===== src/rtl/huffman_mcu_scheduler_pkg.sv =====
// huffman_mcu_scheduler_pkg: symbol type, state encoding and component/table constants
package huffman_mcu_scheduler_pkg;
  typedef struct packed {
    logic        valid;
    logic        done;
    logic        dc;
    logic [3:0]  run;
    logic [3:0]  size;
    logic [10:0] vli;
  } tempCode_t;
  typedef enum logic [1:0] {IDLE, RUN, DRAIN, RSTM} schedState_t;
  typedef logic [1:0] compIdx_t;
  localparam logic TBL_LUMA = 1'b0;
  localparam logic TBL_CHROMA = 1'b1;
  localparam compIdx_t COMP_Y = 2'd0;
  localparam compIdx_t COMP_CB = 2'd1;
  localparam compIdx_t COMP_CR = 2'd2;
  function automatic compIdx_t slot_comp(input int slot, input int y_blocks);
    return slot < y_blocks ? COMP_Y : slot == y_blocks ? COMP_CB : COMP_CR;
  endfunction
endpackage


===== src/rtl/huffman_mcu_scheduler_if.sv =====
// huffman_mcu_scheduler_if: per-component symbol inputs and the shared encoder output channel
interface huffman_mcu_scheduler_if import huffman_mcu_scheduler_pkg::*; #(
  parameter int NUM_COMP = 3
);
  tempCode_t [NUM_COMP-1:0] in_code;
  logic [NUM_COMP-1:0] in_ready;
  tempCode_t out_code;
  logic out_ready;
  logic tbl_sel;
  compIdx_t comp_idx;
  modport master (output in_code, out_ready, input in_ready, out_code, tbl_sel, comp_idx);
  modport slave (input in_code, out_ready, output in_ready, out_code, tbl_sel, comp_idx);
endinterface


===== src/rtl/huffman_mcu_scheduler_out_reg.sv =====
// huffman_sched_out_reg: single-entry valid/ready register for symbol, table select and component
module huffman_sched_out_reg import huffman_mcu_scheduler_pkg::*; (
  input  logic      clk,
  input  logic      rst,
  input  logic      load,
  input  tempCode_t code_d,
  input  logic      tbl_d,
  input  compIdx_t  comp_d,
  input  logic      ready,
  output tempCode_t code,
  output logic      tbl,
  output compIdx_t  comp,
  output logic      accept
);
  assign accept = !code.valid || ready;
  always_ff @(posedge clk) begin
    if (rst) begin
      code <= '0;
      tbl <= 1'b0;
      comp <= '0;
    end else if (load) begin
      code <= code_d;
      tbl <= tbl_d;
      comp <= comp_d;
    end else if (ready) begin
      code.valid <= 1'b0;
    end
  end
endmodule


===== src/rtl/huffman_mcu_scheduler.sv =====
// huffman_mcu_scheduler: interleaves Y/Cb/Cr symbol streams into one Huffman encoder in MCU order.
// Optional restart-marker handshake is built when HUFF_SCHED_RESTART_EN is defined.
module huffman_mcu_scheduler import huffman_mcu_scheduler_pkg::*; #(
  parameter int NUM_COMP     = 3,
  parameter int Y_BLOCKS     = 4,
  parameter int MCU_W        = 16,
  parameter int RST_INTERVAL = 8
) (
  input  logic             clk,
  input  logic             rst,
  input  logic             start,
  input  logic [MCU_W-1:0] num_mcu,
  output logic             busy,
  output logic             frame_done,
`ifdef HUFF_SCHED_RESTART_EN
  output logic             rst_req,
  input  logic             rst_ack,
  output logic [2:0]       rst_idx,
`endif
  huffman_mcu_scheduler_if.slave bus
);
  localparam int SW = $clog2(Y_BLOCKS + 2);
  localparam logic [1:0] S_IDLE = IDLE;
  localparam logic [1:0] S_RUN = RUN;
  localparam logic [1:0] S_DRAIN = DRAIN;
  logic [1:0] state;
  logic [SW-1:0] slot;
  logic [MCU_W-1:0] mcu_cnt, mcu_total;
  logic [NUM_COMP-1:0] ready;
  compIdx_t sel, out_comp;
  tempCode_t cur, out_code;
  logic reg_free, accept, xfer, blk_end, last_slot, last_mcu, out_tbl;
  assign sel = slot_comp(int'(slot), Y_BLOCKS);
  assign cur = bus.in_code[sel];
  assign accept = state == S_RUN && reg_free;
  assign xfer = cur.valid && accept;
  assign blk_end = xfer && cur.done;
  assign last_slot = slot == SW'(Y_BLOCKS + 1);
  assign last_mcu = mcu_cnt == mcu_total - 1'b1;
  // only the scheduled channel sees ready; the others are held off without losing data
  always_comb begin
    ready = '0;
    ready[sel] = accept;
  end
  assign bus.in_ready = ready;
  assign bus.out_code = out_code;
  assign bus.tbl_sel = out_tbl;
  assign bus.comp_idx = out_comp;
  huffman_sched_out_reg u_out (
    .clk    (clk),
    .rst    (rst),
    .load   (xfer),
    .code_d (cur),
    .tbl_d  (sel == COMP_Y ? TBL_LUMA : TBL_CHROMA),
    .comp_d (sel),
    .ready  (bus.out_ready),
    .code   (out_code),
    .tbl    (out_tbl),
    .comp   (out_comp),
    .accept (reg_free)
  );
`ifdef HUFF_SCHED_RESTART_EN
  localparam logic [1:0] S_RSTM = RSTM;
  localparam int RW = RST_INTERVAL > 1 ? $clog2(RST_INTERVAL) : 1;
  logic [RW-1:0] rst_cnt;
  logic rst_hit;
  assign rst_hit = rst_cnt == RW'(RST_INTERVAL - 1);
`else
  logic unused_cfg;
  assign unused_cfg = ^RST_INTERVAL;
`endif
  always_ff @(posedge clk) begin
    if (rst) begin
      state <= S_IDLE;
      slot <= '0;
      mcu_cnt <= '0;
      mcu_total <= '0;
      busy <= 1'b0;
      frame_done <= 1'b0;
`ifdef HUFF_SCHED_RESTART_EN
      rst_cnt <= '0;
      rst_req <= 1'b0;
      rst_idx <= '0;
`endif
    end else begin
      frame_done <= 1'b0;
      case (state)
        S_IDLE: if (start && num_mcu != '0) begin
          state <= S_RUN;
          slot <= '0;
          mcu_cnt <= '0;
          mcu_total <= num_mcu;
          busy <= 1'b1;
`ifdef HUFF_SCHED_RESTART_EN
          rst_cnt <= '0;
          rst_idx <= '0;
`endif
        end
        S_RUN: if (blk_end) begin
          slot <= last_slot ? '0 : slot + 1'b1;
          if (last_slot) begin
            mcu_cnt <= mcu_cnt + 1'b1;
`ifdef HUFF_SCHED_RESTART_EN
            rst_cnt <= last_mcu || rst_hit ? '0 : rst_cnt + 1'b1;
            state <= last_mcu ? S_DRAIN : rst_hit ? S_RSTM : S_RUN;
`else
            state <= last_mcu ? S_DRAIN : S_RUN;
`endif
          end
        end
        // frame ends only once the encoder has taken the final symbol
        S_DRAIN: if (!out_code.valid) begin
          state <= S_IDLE;
          busy <= 1'b0;
          frame_done <= 1'b1;
        end
`ifdef HUFF_SCHED_RESTART_EN
        S_RSTM: if (rst_req && rst_ack) begin
          rst_req <= 1'b0;
          rst_idx <= rst_idx + 1'b1;
          state <= S_RUN;
        end else if (!out_code.valid) begin
          rst_req <= 1'b1;
        end
`endif
        default: state <= S_IDLE;
      endcase
    end
  end
endmodule


===== src/flat_wrapper.sv =====
// flat-port wrapper written by rule: the top's interface ports become plain ports
module huffman_mcu_scheduler_flat import huffman_mcu_scheduler_pkg::*;
#(
  parameter int NUM_COMP     = 3,
  parameter int Y_BLOCKS     = 4,
  parameter int MCU_W        = 16,
  parameter int RST_INTERVAL = 8
)
  (clk, rst, start, num_mcu, busy, frame_done, bus_in_code, bus_out_ready, bus_in_ready, bus_out_code, bus_tbl_sel, bus_comp_idx);
  huffman_mcu_scheduler_if #(.NUM_COMP(NUM_COMP)) bus_i ();
  input  logic clk;
  input  logic rst;
  input  logic start;
  input  logic [MCU_W-1:0] num_mcu;
  output logic busy;
  output logic frame_done;
  input wire logic [$bits(bus_i.in_code)-1:0] bus_in_code;
  input wire logic [$bits(bus_i.out_ready)-1:0] bus_out_ready;
  output wire logic [$bits(bus_i.in_ready)-1:0] bus_in_ready;
  output wire logic [$bits(bus_i.out_code)-1:0] bus_out_code;
  output wire logic [$bits(bus_i.tbl_sel)-1:0] bus_tbl_sel;
  output wire logic [$bits(bus_i.comp_idx)-1:0] bus_comp_idx;
  assign bus_i.in_code = bus_in_code;
  assign bus_i.out_ready = bus_out_ready;
  assign bus_in_ready = bus_i.in_ready;
  assign bus_out_code = bus_i.out_code;
  assign bus_tbl_sel = bus_i.tbl_sel;
  assign bus_comp_idx = bus_i.comp_idx;
  huffman_mcu_scheduler #(.NUM_COMP(NUM_COMP), .Y_BLOCKS(Y_BLOCKS), .MCU_W(MCU_W), .RST_INTERVAL(RST_INTERVAL)) u_core (.clk(clk), .rst(rst), .start(start), .num_mcu(num_mcu), .busy(busy), .frame_done(frame_done), .bus(bus_i));
endmodule

===== config.mk =====
export PLATFORM = ihp-sg13g2
export DESIGN_NAME = huffman_mcu_scheduler_flat
export DESIGN_NICKNAME = d
export VERILOG_FILES = /design/src/rtl/huffman_mcu_scheduler_pkg.sv /design/src/rtl/huffman_mcu_scheduler_if.sv /design/src/rtl/huffman_mcu_scheduler_out_reg.sv /design/src/rtl/huffman_mcu_scheduler.sv /design/src/flat_wrapper.sv
export SDC_FILE = /design/constraint.sdc
export NUM_CORES = 1
export LEC_CHECK = 0
export BUFFER_PORTS_ARGS = -buffer_cell sg13g2_buf_1
export CAP_MARGIN = 20
export CORE_MARGIN = 25
export CORE_UTILIZATION = 30
export CTS_BUF_LIST = sg13g2_buf_4
export CTS_CLUSTER_SIZE = 5
export DETAILED_ROUTE_END_ITERATION = 16
export PLACE_DENSITY_LB_ADDON = 0.12
export SYNTH_ARGS = -nofsm -noshare
export SYNTH_HDL_FRONTEND = slang
export SYNTH_HIERARCHICAL = 1
export SYNTH_SLANG_ARGS = --single-unit

===== constraint.sdc =====
create_clock -name clk -period 3.3 [get_ports clk]
set_clock_uncertainty 0.05 [all_clocks]
set_input_delay 0.165 -clock clk [delete_from_list [all_inputs] [get_ports clk]]
set_output_delay 0.165 -clock clk [all_outputs]
set_load 0.005 [all_outputs]

==> results, run 1 <==
- The total count of hold-check failures in the final report came to 0.
- The synthesized flop and latch total is 64.
- The layout cell share with drive strength beyond 1 is 3.112%.
- The TritonCTS clock tree is built.
- Port buffering added 115 buffers.
- The clock drives 64 sinks.
- The number of levels the H-tree was split into is 4.
- The number of hold-repair buffers added at the cts stage is 3.
- The worst setup slack before clock tree synthesis is 1.485 ns.
- Counting along the longest clock path gives a buffer depth of 2.
- Summing all flip-flop and latch instances after layout gives 3135 sq um.
- The area taken by multi-input logic gates is 3745 sq um.
- The compound-cell area share of the yosys netlist is 15.58%.
- The number of nets with antenna violations after detailed routing is 0.
- The total power of the final layout is 1.648 mW.
- For this run, the detailed router's first-pass iteration total came to 4.
- After technology mapping, the gate count stands at 500.
- For this run, the post-layout net count is 795.
- Of the total power, registers draw 66.4%.
- The worst relative slew slack is 87.30%.
- The all-layer global routing usage is 5.643%.
- The number of clock buffers added by TritonCTS is 17.
- The via count of the first global-routing pass is 3972.
- The checks that failed: fanout limit.
- The half-perimeter wire length after placement is 14550 um.
- The largest individual stage delay along the critical path comes from the cell nor2b_1.
- The cell with the most instances after synthesis is a21oi_1.
- The analysis attributes to net switching a power of 0.2981 mW.
- The critical path class is reg -> reg.
- In this run the clock root is driven by a buf_4.
- The largest net degree at the start of global routing is 17.
- The critical path's most frequent cell is buf_1.
- The xor/xnor cell area share of the yosys netlist is 4.565%.
- The total number of tap cells is 0.
- The row count is 40.
- The tightest min-delay check is of the in -> reg type.
- The critical path goes through nor2_1, mux2_1, mux2_1, nor2b_1, buf_1, buf_1, buf_1, nand2b_1, a21oi_1.
- Measured against the total synthesized area, the mux share comes to 1.240%.
- Cells fill 37.76% of the core in the end.
- VDD sags by at most 0.003030 V.
- Summed over all layers, the global routing overflow is 0.
- Ranked by instance count, the synthesized netlist is headed by a21oi_1 (96), nand2_1 (67), dfrbpq_1 (64).
- The largest family of logic cells by synthesized area is simple AND/OR/NAND/NOR gates.
- In this run the post-CTS setup repair buffer count came out at 0.
- The horizontal die dimension is 206.1 um.
- Of all cell types, the one taking the most synthesized area is dfrbpq_1.
- The final layout contains routed wiring with a total length of 17380 um.
- Pin placement for this block handled 116 I/O pins.
- Dividing the synthesized area by the synthesized cell count gives 14.63 sq um.
- For this run, the leading register cell type out of synthesis is dfrbpq_1.
- Across all layers, the routed design uses 3837 vias.
- Sequential elements use 42.87% of the synthesized area.
- The total area inside the core boundary comes to 23510 sq um.
- Yosys attributes the largest share of cell area to dfrbpq_1 (43%), a21oi_1 (12%), nand2_1 (6.6%), nor2_1 (4.7%), nand2b_1 (3.7%).
- The max-fanout violation count was 1.
- At the end of routability-driven placement, the weighted congestion stood at 0.6091.
- The number of antenna violations at the first check in global routing is 0.
- The die height is 206.1 um.
- The number of distinct library cell variants in the gate-level netlist after synthesis is 34.
- Across the run, the number of max-cap violations was 0.
- STA classifies the critical path endpoint as a flip-flop.
- After clock tree synthesis, the repair step resized 0 gates.
- The stage delay of the slowest cell on the critical path is 0.24 ns.
- Final hold analysis gives a worst-case slack of 0.01585 ns.
- Combinational logic burns 11.3% of the power.
- The net switching fraction of the power is 18.10%.
- The relative area change from synthesis to final layout is 21.41%.
- The wire length of the first global-routing pass is 26720 um.
- The area share of the leading cell type in the synthesized netlist is 42.87%.
- After layout, the worst setup slack is 1.456 ns.
- The share of the clock period used by the worst path after layout is 55.89%.
- Of the total power, the clock network draws 22.4%.
- Static timing analysis puts the maximum clock frequency at 542.2 MHz.
- For the final routed database, the setup TNS stands at 0 ns.
- In the routed design, unresolved DRC markers number 0.
- The overall die area is 42490 sq um.
- The max-slew violation total from the final report is 0.
- The cell area that synthesis handed to floorplanning was 7314 sq um.
- The required time reported for the critical path endpoint is 3.41 ns.
- For the pin with the worst max-slew slack, the measured transition is 0.3183 ns.
- The repair_antennas step left the layout with diodes totalling 0.
- Cell internal power was estimated by the tool at 1.348 mW.
- The DRC violation total after the first TritonRoute iteration is 202.
- The flow ran to the end, but the final reports show violations.
- After clock tree synthesis, the clock-pin slew on the worst setup and hold paths is 0.04 ns.
- Setup violations remaining at the end of the flow were counted as 0.
- The worst setup path is launched from a flip-flop.
- Setup repair after global routing left no endpoint under its margin.
- The power per unit of standard cell area is 185.5 nW/um^2.
- The initial utilization of the core area, before any placement, comes to 31.10%.
- The later pin in the worst-skew pair is clocked with a latency of 0.28 ns.
- The synthesized netlist devotes 29.82% of its cell area to simple gates.
- The smallest clock period supported by the final layout is computed as 1.844 ns.
- The largest fanout of any net on the critical path is 8.
- Dividing the detail-routed via count by the number of cells gives 5.427.
- Data arrives at the worst endpoint at 1.96 ns.
- The leakage power is 932.6 nW.
- The filler cell count is 1574.
- The number of warnings printed during yosys synthesis is 5.
- The average wire per standard cell is 24.59 um.
power groups by stage:
stage                     logic, mW  registers, mW  clock network, mW
after CTS                     0.182           1.09              0.381
final                         0.186           1.09              0.369
after floorplan               0.129           1.10                  0
after global routing          0.209           1.09              0.414
after detailed placement      0.179           1.11                  0
after global placement        0.177           1.11                  0
registers in the layout, summed over array words and instances, names as in the netlist:
register,cells
u_core/u_out/code,22
u_core/mcu_cnt,16
u_core/mcu_total,16
u_core/slot,3
u_core/state,2
u_core/u_out/comp,2
u_core/busy,1
u_core/frame_done,1
u_core/u_out/tbl,1
layer usage:
layer   up-vias  global-route usage (%)  routed length, um
Metal2     1686                   13.47               9166
Metal5        -                       0                  0
Metal3       40                   9.414               8070
Metal4        0                  0.1145                148
Metal1     2111                       -                  -
worst max-delay path, delay by kind of cell (launching register included):
kind,cells,cell delay [ns]
buffers and inverters,3,0.53
AND/OR/NAND/NOR,3,0.58
multiplexers,2,0.28
AO/OA/AOI/OAI,1,0.06
flip-flops,1,0.22
metrics by stage:
step	area, sq um	instances
after floorplan	7764	562
after global placement	8486	681
after detailed placement	8486	681
after CTS	8782	701
after global routing	8880	707
final	8880	707
cells by family after synthesis:
family / count (synthesis)
compound gates: 121
xor+xnor: 23
buf+inv: 41
flops: 64
mux: 5
other cells: 2
simple gates: 244
path summary, 6_finish.rpt:
path / startpoint / endpoint / slack (ns) / cells past startpoint
min reg2reg: u_core/u_out/code[15]$_SDFFE_PP0P_ / u_core/u_out/code[15]$_SDFFE_PP0P_ / 0.26 / 2
max reg2reg: u_core/slot[0]$_SDFFE_PP0P_ / u_core/u_out/code[16]$_SDFFE_PP0P_ / 1.46 / 9
max: u_core/slot[0]$_SDFFE_PP0P_ / u_core/u_out/code[16]$_SDFFE_PP0P_ / 1.46 / 9
min: num_mcu[2] / u_core/mcu_total[2]$_SDFFE_PP0P_ / 0.02 / 3
area by class of cell:
class                      instances  area share, %
clock buffer                      17          2.779
inverter                          11         0.6743
sequential                        64          35.31
multi-input combinational        393          42.17
timing repair buffer             158          13.83
tie                               64          5.231
layout by cell type, fill, tap and decap left out:
master,Yosys,layout
nor3_1,9,9
nor2_1,47,47
nor4_2,3,3
a21oi_1,96,96
xnor2_1,14,14
nand4_1,7,7
nor2b_1,29,29
and4_1,3,3
a221oi_1,4,4
nand3b_1,7,7
buf_4,3,17
tiehi,2,64
nor3_2,1,1
buf_1,17,149
dfrbpq_1,64,64
a21oi_2,1,1
inv_1,11,11
a22oi_1,2,2
nand3_1,8,8
dlygate4sd3_1,0,9
or4_1,3,3
and3_1,5,5
xor2_1,9,9
and2_1,6,6
mux2_1,5,5
or2_1,2,2
nor4_1,12,12
or3_1,5,5
nand2_1,67,67
nand2b_1,30,30
o21ai_1,15,15
a21o_1,3,3
No activity file was read; power rests on OpenSTA's default activity.
==> run 2: changes to the inputs <==
- clock period: 3.3 -> 1.5 ns (I/O delays scaled with it)
==> run 2 against run 1 <==
Against the previous run: critical endpoint is now u_core/mcu_cnt[11]$_SDFFE_PP0P_; core utilization is 3.6 points higher; sequential power is 120% higher; clock power is 120% higher; final cell count is 9.9% higher; register-to-register slack worse by 1.4 ns; the run still ends with fanout limit unresolved; die area stayed put; final area is 9.5% higher; non-clock buffer count is 70 higher.
==> results, run 2 (synthesis gave the netlist of run 1 again) <==
- The largest register by flop count is u_core/u_out/code.
- The CTS clock-pin slew for the worst setup and hold paths is 0.04 ns.
- The die height is 206.1 um.
- The H-tree was split into 4 levels.
- The total clock buffers created by CTS is 17.
- The endpoint kind of the worst setup timing path is a flip-flop.
- The arrival time at the worst endpoint is 1.54 ns.
- The largest fanout of any net on the critical path is 8.
- The maximum achievable frequency is 710.0 MHz.
- The class of the tightest hold or removal check is in -> reg.
- In the routed layout, each cell is associated on average with a via count of 5.396.
- Entering global routing, the biggest net connects 17 pins.
- The TritonCTS clock tree is built.
- On the worst path, the slowest cell contributes a delay of 0.38 ns.
- The number of nets in the final layout is 865.
- The wire length of the first global-routing pass is 28880 um.
- The final instance count without filler cells is 777.
- The worst pin sits at a relative slew slack of 90.63%.
- The number of input and output port buffers inserted is 115.
- The layout cell share with drive strength beyond 1 is 5.792%.
- The number of flip-flops in the largest register is 22.
- The most common cell after layout, fill and taps aside is buf_1.
- The leakage power is 895.3 nW.
- The total overflow left after global routing is 0.
- Setup slack on the worst reg-to-reg path comes out at 0.09 ns.
- VDD sags by at most 0.01558 V.
- The number of max-cap violations is 0.
- At the later pin of the worst-skew pair, clock insertion delay measures 0.29 ns.
- The post-layout instance area is 9725 sq um.
- Setup repair after global routing could not meet its margin everywhere.
- The minimum period implied by the final worst setup slack is 1.408 ns.
- The placeable core area is 23510 sq um.
- Among cell families on the critical path, the largest total delay comes from buffers and inverters.
- The slowest stage of the critical path belongs to the cell dlygate4sd3_1.
- The critical path's most frequent cell is buf_1.
- For this design the ratio of total power to cell area is 381.5 nW/um^2.
- The number of nets with antenna violations after detailed routing is 0.
- The critical path startpoint category is an input port.
- The horizontal die dimension is 206.1 um.
- After detailed placement, the total cell area comes to 8823 sq um.
- The I/O pin total is 116.
- Once detailed placement completed, the half-perimeter wirelength came to 15230 um.
- The total number of tap cells is 0.
- After detailed routing, the number of remaining DRC violations is 0.
- Cells fill 41.36% of the core in the end.
- After floorplanning, the core was divided into 40 placement rows.
- At the worst endpoint, the required time is 1.63 ns.
- Setup violations remaining at the end of the flow were counted as 0.
- The initial cell density of the core is 31.10%.
- The run finished, with violations left.
- The all-layer global routing usage is 6.097%.
- The number of detailed-route iterations in the first pass is 4.
- In this run, the number of DRC markers left after iteration 0 of detailed routing was 194.
- Traced cell by cell, the critical path runs through dlygate4sd3_1, buf_1, nor4_1, buf_1, nand4_1, buf_1, a21oi_2, buf_2, nand3b_1, xor2_1, nor2_1.
- The number of antenna cells inserted is 0.
- Leaving out fill and tap cells, the most frequent cells in the layout are buf_1 (182), a21oi_1 (96), nand2_1 (67).
- Dividing the detail-routed wire length by the instance count gives 24.04 um.
- The final hold slack is 0.01861 ns.
- The relative area change from synthesis to final layout is 32.97%.
- The overall die area is 42490 sq um.
- The worst path meets setup with 0.09151 ns of slack.
- The actual transition at the worst max-transition pin is 0.2351 ns.
- Including well taps, the total number of placed cells is 718.
- The clock sink count is 64.
- The via count of the first global-routing pass is 4395.
- The cell at the root of the clock tree is buf_4.
- The share of the clock period used by the worst path after layout is 93.90%.
- The detailed router placed 4193 vias in this run.
- The routed design has 18680 um of wire.
- The number of antenna violations at the first check in global routing was 0.
- The worst setup slack before clock tree synthesis is 0.06259 ns.
- The total count of hold-check failures in the final report is 0.
- The max-fanout violation count is 1.
- In the final layout, the registers with the most flip-flops are u_core/u_out/code (22), u_core/mcu_cnt (16), u_core/mcu_total (16).
- The max-slew violation total from the final report was 0.
- The final reports fail on fanout limit.
- The number of buffers and inverters on the critical path is 5.
- At the end of routability-driven placement, the weighted congestion stood at 0.6112.
- The worst setup path is of the in -> reg kind.
- The layout has 1522 filler cells.
- The maximum root-to-sink buffer count is 2.
run 2: routing by layer:
layer	share of wire, %	vias to the layer above	GRT usage, %	routed length, um
Metal5	0	-	0	0
Metal4	4.7	0	0.4370	871
Metal3	45	82	10.24	8495
Metal2	50	1865	14.15	9315
Metal1	-	2246	-	-
run 2: timing repair:
item / CTS / global route
endpoints found under the setup margin: 0 / 6
endpoints found under the hold margin: 34 / 0
resized for setup: 0 / 12
setup buffers: 0 / 9
hold buffers: 33 / 0
run 2: layout make-up:
| cell class | count | area, sq um | area share [%] |
|---|---|---|---|
| Timing Repair Buffer | 228 | 2027 | 20.84 |
| Clock buffer | 17 | 246.8 | 2.537 |
| Tie cell | 64 | 464.5 | 4.776 |
| Multi-Input combinational cell | 393 | 3785 | 38.92 |
| Sequential cell | 64 | 3143 | 32.31 |
| Inverter | 11 | 59.88 | 0.6157 |
run 2: worst register-to-register path: cells and delay by family, from the launching register on:
kind                      cells  stage delay (ns)
AOI/OAI and AO/OA             2             0.31
and+or+nand+nor               3             0.49
DFF                           1             0.21
buffers and inverters         1             0.13
xor gates and xnor gates      1             0.12
run 2: worst paths after layout:
kind / startpoint / endpoint / cells after the start
max: num_mcu[5] / u_core/mcu_cnt[11]$_SDFFE_PP0P_ / 11
min: bus_in_code[17] / u_core/u_out/code[17]$_SDFFE_PP0P_ / 5
max reg2reg: u_core/mcu_total[3]$_SDFFE_PP0P_ / u_core/state[1]$_SDFFE_PP0P_ / 7
min reg2reg: u_core/u_out/tbl$_SDFFE_PP0P_ / u_core/u_out/tbl$_SDFFE_PP0P_ / 2
run 2: stage by stage:
stage	power, mW	setup TNS, ns
finish	3.710	0
global route	3.880	-0.01749
CTS	3.731	0
detailed placement	2.855	0
global placement	2.849	0
floorplan	2.705	0
run 2: where the power goes:
part	switching [mW]	total, mW	internal, mW
Sequential	0.0255	2.40	2.37
Clock	0.398	0.809	0.411
Combinational	0.248	0.503	0.255
==> run 3: changes to the inputs <==
- CORE_UTILIZATION: 30 -> 50
==> run 3 against run 2 <==
Against the previous run: the flow still finishes with violations (fanout limit); sequential share of layout area rose by 0.68 points; hold slack improved by 0.0044 ns; non-clock buffer count fell by 14; global-route usage rose by 2.1 points; clock-buffer cell count did not move; setup slack got worse by 0.072 ns; wire length fell by 7.1%; combinational power fell by 6.0%; sequential power barely moved; final cell count fell by 1.8%; largest power group unchanged; highest routed layer unchanged.
==> results, run 3 (synthesis gave the netlist of run 1 again) <==
- The pre-antenna-repair detailed-routing pass consisted of 4 iterations.
- The run finished, with violations left.
- The total clock buffers created by CTS is 17.
- Overall power consumption after layout is estimated at 3.668 mW.
- The critical path is of the reg -> reg type.
- Data arrives at the worst endpoint at 1.57 ns.
- The top cell types in the final layout, fill and taps aside, are buf_1 (178), a21oi_1 (96), nand2_1 (67).
- The maximum root-to-sink buffer count is 2.
- The library cell used most frequently in the layout, excluding fill and tap cells, is buf_1.
- After clock tree synthesis, the clock-pin slew on the worst setup and hold paths is 0.04 ns.
- The weighted congestion at the end of routability-driven global placement is 0.5772.
- In this run the static leakage power is 329.5 nW.
- The total Metal3 wirelength after detailed routing is 7005 um.
- The largest registers in the layout are u_core/u_out/code (22), u_core/mcu_cnt (16), u_core/mcu_total (16).
- After global routing the overflow that remains totals 0.
- In this design, the stage delay of the slowest critical-path cell is 0.21 ns.
- The die covers 29220 sq um.
- In this run the count of I/O pins placed on the die edge is 116.
- The number of input and output port buffers inserted is 115.
- For this run, the share of the core covered by cells in the final layout is 67.31%.
- The total count of hold-check failures in the final report is 0.
- The largest register by flop count is u_core/u_out/code.
- The final reports fail on fanout limit.
- The layout cell share with drive strength beyond 1 is 4.587%.
- Global routing used 8.190% of the available tracks across all layers.
- The wire length of the first global-routing pass is 26800 um.
- The register-to-register setup slack is 0.02 ns.
- The minimum period implied by the final worst setup slack is 1.481 ns.
- The number of antenna violations at the first check in global routing is 0.
- Dividing the detail-routed wire length by the instance count gives 22.74 um.
- The final layout contains routed wiring with a total length of 17350 um.
- After detailed routing, the wire length on Metal2 is 9594 um.
- The mean number of vias per cell is 5.468.
- The number of cells on the worst reg-to-reg path is 8.
- STA classifies the critical path endpoint as a flip-flop.
- The filler cell count is 741.
- The maximum achievable frequency is 675.3 MHz.
- The max-fanout violation count is 1.
- The critical path's most frequent cell is mux2_1.
- The count of nets left with antenna violations once routing finished came out at 0.
- In the final timing run, aggregate negative setup slack is 0 ns.
- Setup violations remaining at the end of the flow were counted as 0.
- The area growth from synthesis to layout is 29.92%.
- The count of unresolved DRC violations after routing is 0.
- The largest fanout of any net on the critical path is 6.
- Detailed placement finished with a half-perimeter wire length of 13950 um.
- The initial utilization of the core area, before any placement, comes to 51.81%.
- For the pin with the worst max-slew slack, the measured transition is 0.2511 ns.
- Prior to clock tree synthesis, the placed netlist has a worst setup slack of 0.03612 ns.
- The register with the most flip-flops in the layout has 22 of them.
- The critical path startpoint category is a flip-flop.
- The power per unit of standard cell area is 386.0 nW/um^2.
- The critical path starts at u_core/slot[1]$_SDFFE_PP0P_.
- In this run the critical register-to-register path is captured at u_core/slot[1]$_SDFFE_PP0P_.
- Setup slack on the critical path of the routed design comes to 0.01913 ns.
- After the first detailed-routing iteration, the DRC count stood at 251.
- The startpoint of the lowest-slack register-to-register path is u_core/slot[1]$_SDFFE_PP0P_.
- The number of levels the H-tree was split into is 4.
- The largest net degree at the start of global routing is 17.
- For this run, the post-layout net count is 851.
- Tap insertion was completed with 0 tapcells.
- The die is 170.9 um wide.
- The highest metal layer with signal wires is Metal4.
- The TritonCTS clock tree is built.
- The max-slew violation total from the final report came to 0.
- The worst vdd rail ir drop is 0.009053 V.
- The signal on the critical path passes through nor2_1, buf_1, mux2_1, mux2_1, nand4_1, buf_2, or4_1, o21ai_1.
- The clock reaches the later pin of the worst-skew pair after 0.28 ns.
- The placeable core area is 14120 sq um.
- The share of the clock period used by the worst path after layout is 98.72%.
- 0 antenna diodes ended up in the layout.
- The worst relative slew slack is 89.98%.
- The number of max-cap violations is 0.
- Summing over every cut layer, the via total after detailed routing is 4172.
- The slowest library cell on the worst path is dfrbpq_1.
- The tree is rooted in a buf_4.
- STA puts the critical path data required time at 1.59 ns.
- The sum of Metal4 wire segment lengths after detailed routing is 746 um.
- The floorplan has 31 rows.
- The tightest hold path in the finished design has a slack of 0.02297 ns.
- The via count of the first global-routing pass is 4173.
- The clock sink count is 64.
- Setup repair after global routing could not meet its margin everywhere.
- The timing endpoint of the critical path is u_core/slot[1]$_SDFFE_PP0P_.
- The class of the tightest hold or removal check is in -> reg.
- The floorplan step set the die height to 170.9 um.
[run 3: changes by cell type in the layout (fill, tap and decap cells not counted), sizes merged]
cell / previous run / this run
buf: 212 / 205
dlygate4sd3: 33 / 26
[run 3: per-layer routing]
metal   vias up  GRT usage, %
Metal1     2226             -
Metal2     1836         21.50
Metal3      110         12.14
Metal4        0        0.2026
Metal5        -             0
[run 3: cell type report]
class | count | area (sq um) | area share, %
inverter | 11 | 59.88 | 0.6301
sequential | 64 | 3135 | 33.00
timing repair buffer | 214 | 1833 | 19.29
tie | 64 | 464.5 | 4.888
multi-input combinational | 393 | 3763 | 39.60
clock buffer | 17 | 246.8 | 2.597
[run 3: per-stage QoR]
step	instances	instance area, sq um
5_1_grt	763	9502
4_1_cts	754	9402
3_3_place_gp	712	8747
2_1_floorplan	562	7764
3_5_place_dp	712	8747
6_report	763	9502
[run 3: worst min-delay path by stage]
stage                    startpoint                                  to  depth (start not counted)
global route        bus_in_code[10]  u_core/u_out/code[10]$_SDFFE_PP0P_                          5
global placement        num_mcu[11]   u_core/mcu_total[11]$_SDFFE_PP0P_                          3
finish              bus_in_code[11]  u_core/u_out/code[11]$_SDFFE_PP0P_                          5
CTS                 bus_in_code[10]  u_core/u_out/code[10]$_SDFFE_PP0P_                          5
floorplan                num_mcu[0]    u_core/mcu_total[0]$_SDFFE_PP0P_                          2
detailed placement       num_mcu[4]    u_core/mcu_total[4]$_SDFFE_PP0P_                          3
[run 3: worst max-delay path: cells and delay by family (launching register included)]
kind	cells	cell delay, ns
AOI/OAI and AO/OA	1	0.05
DFF	1	0.21
and+or+nand+nor	3	0.46
buffers and inverters	2	0.32
muxes	2	0.25
[run 3: timing repair]
action	in CTS	in global routing
setup buffers	0	8
endpoints found under the hold margin	25	1
resized for setup	0	4
setup endpoints to repair	0	33
hold buffers	25	1
[run 3: power breakdown]
| group | switching [mW] | internal (mW) |
|---|---|---|
| sequential | 0.0247 | 2.37 |
| combinational | 0.242 | 0.231 |
| clock | 0.389 | 0.411 |
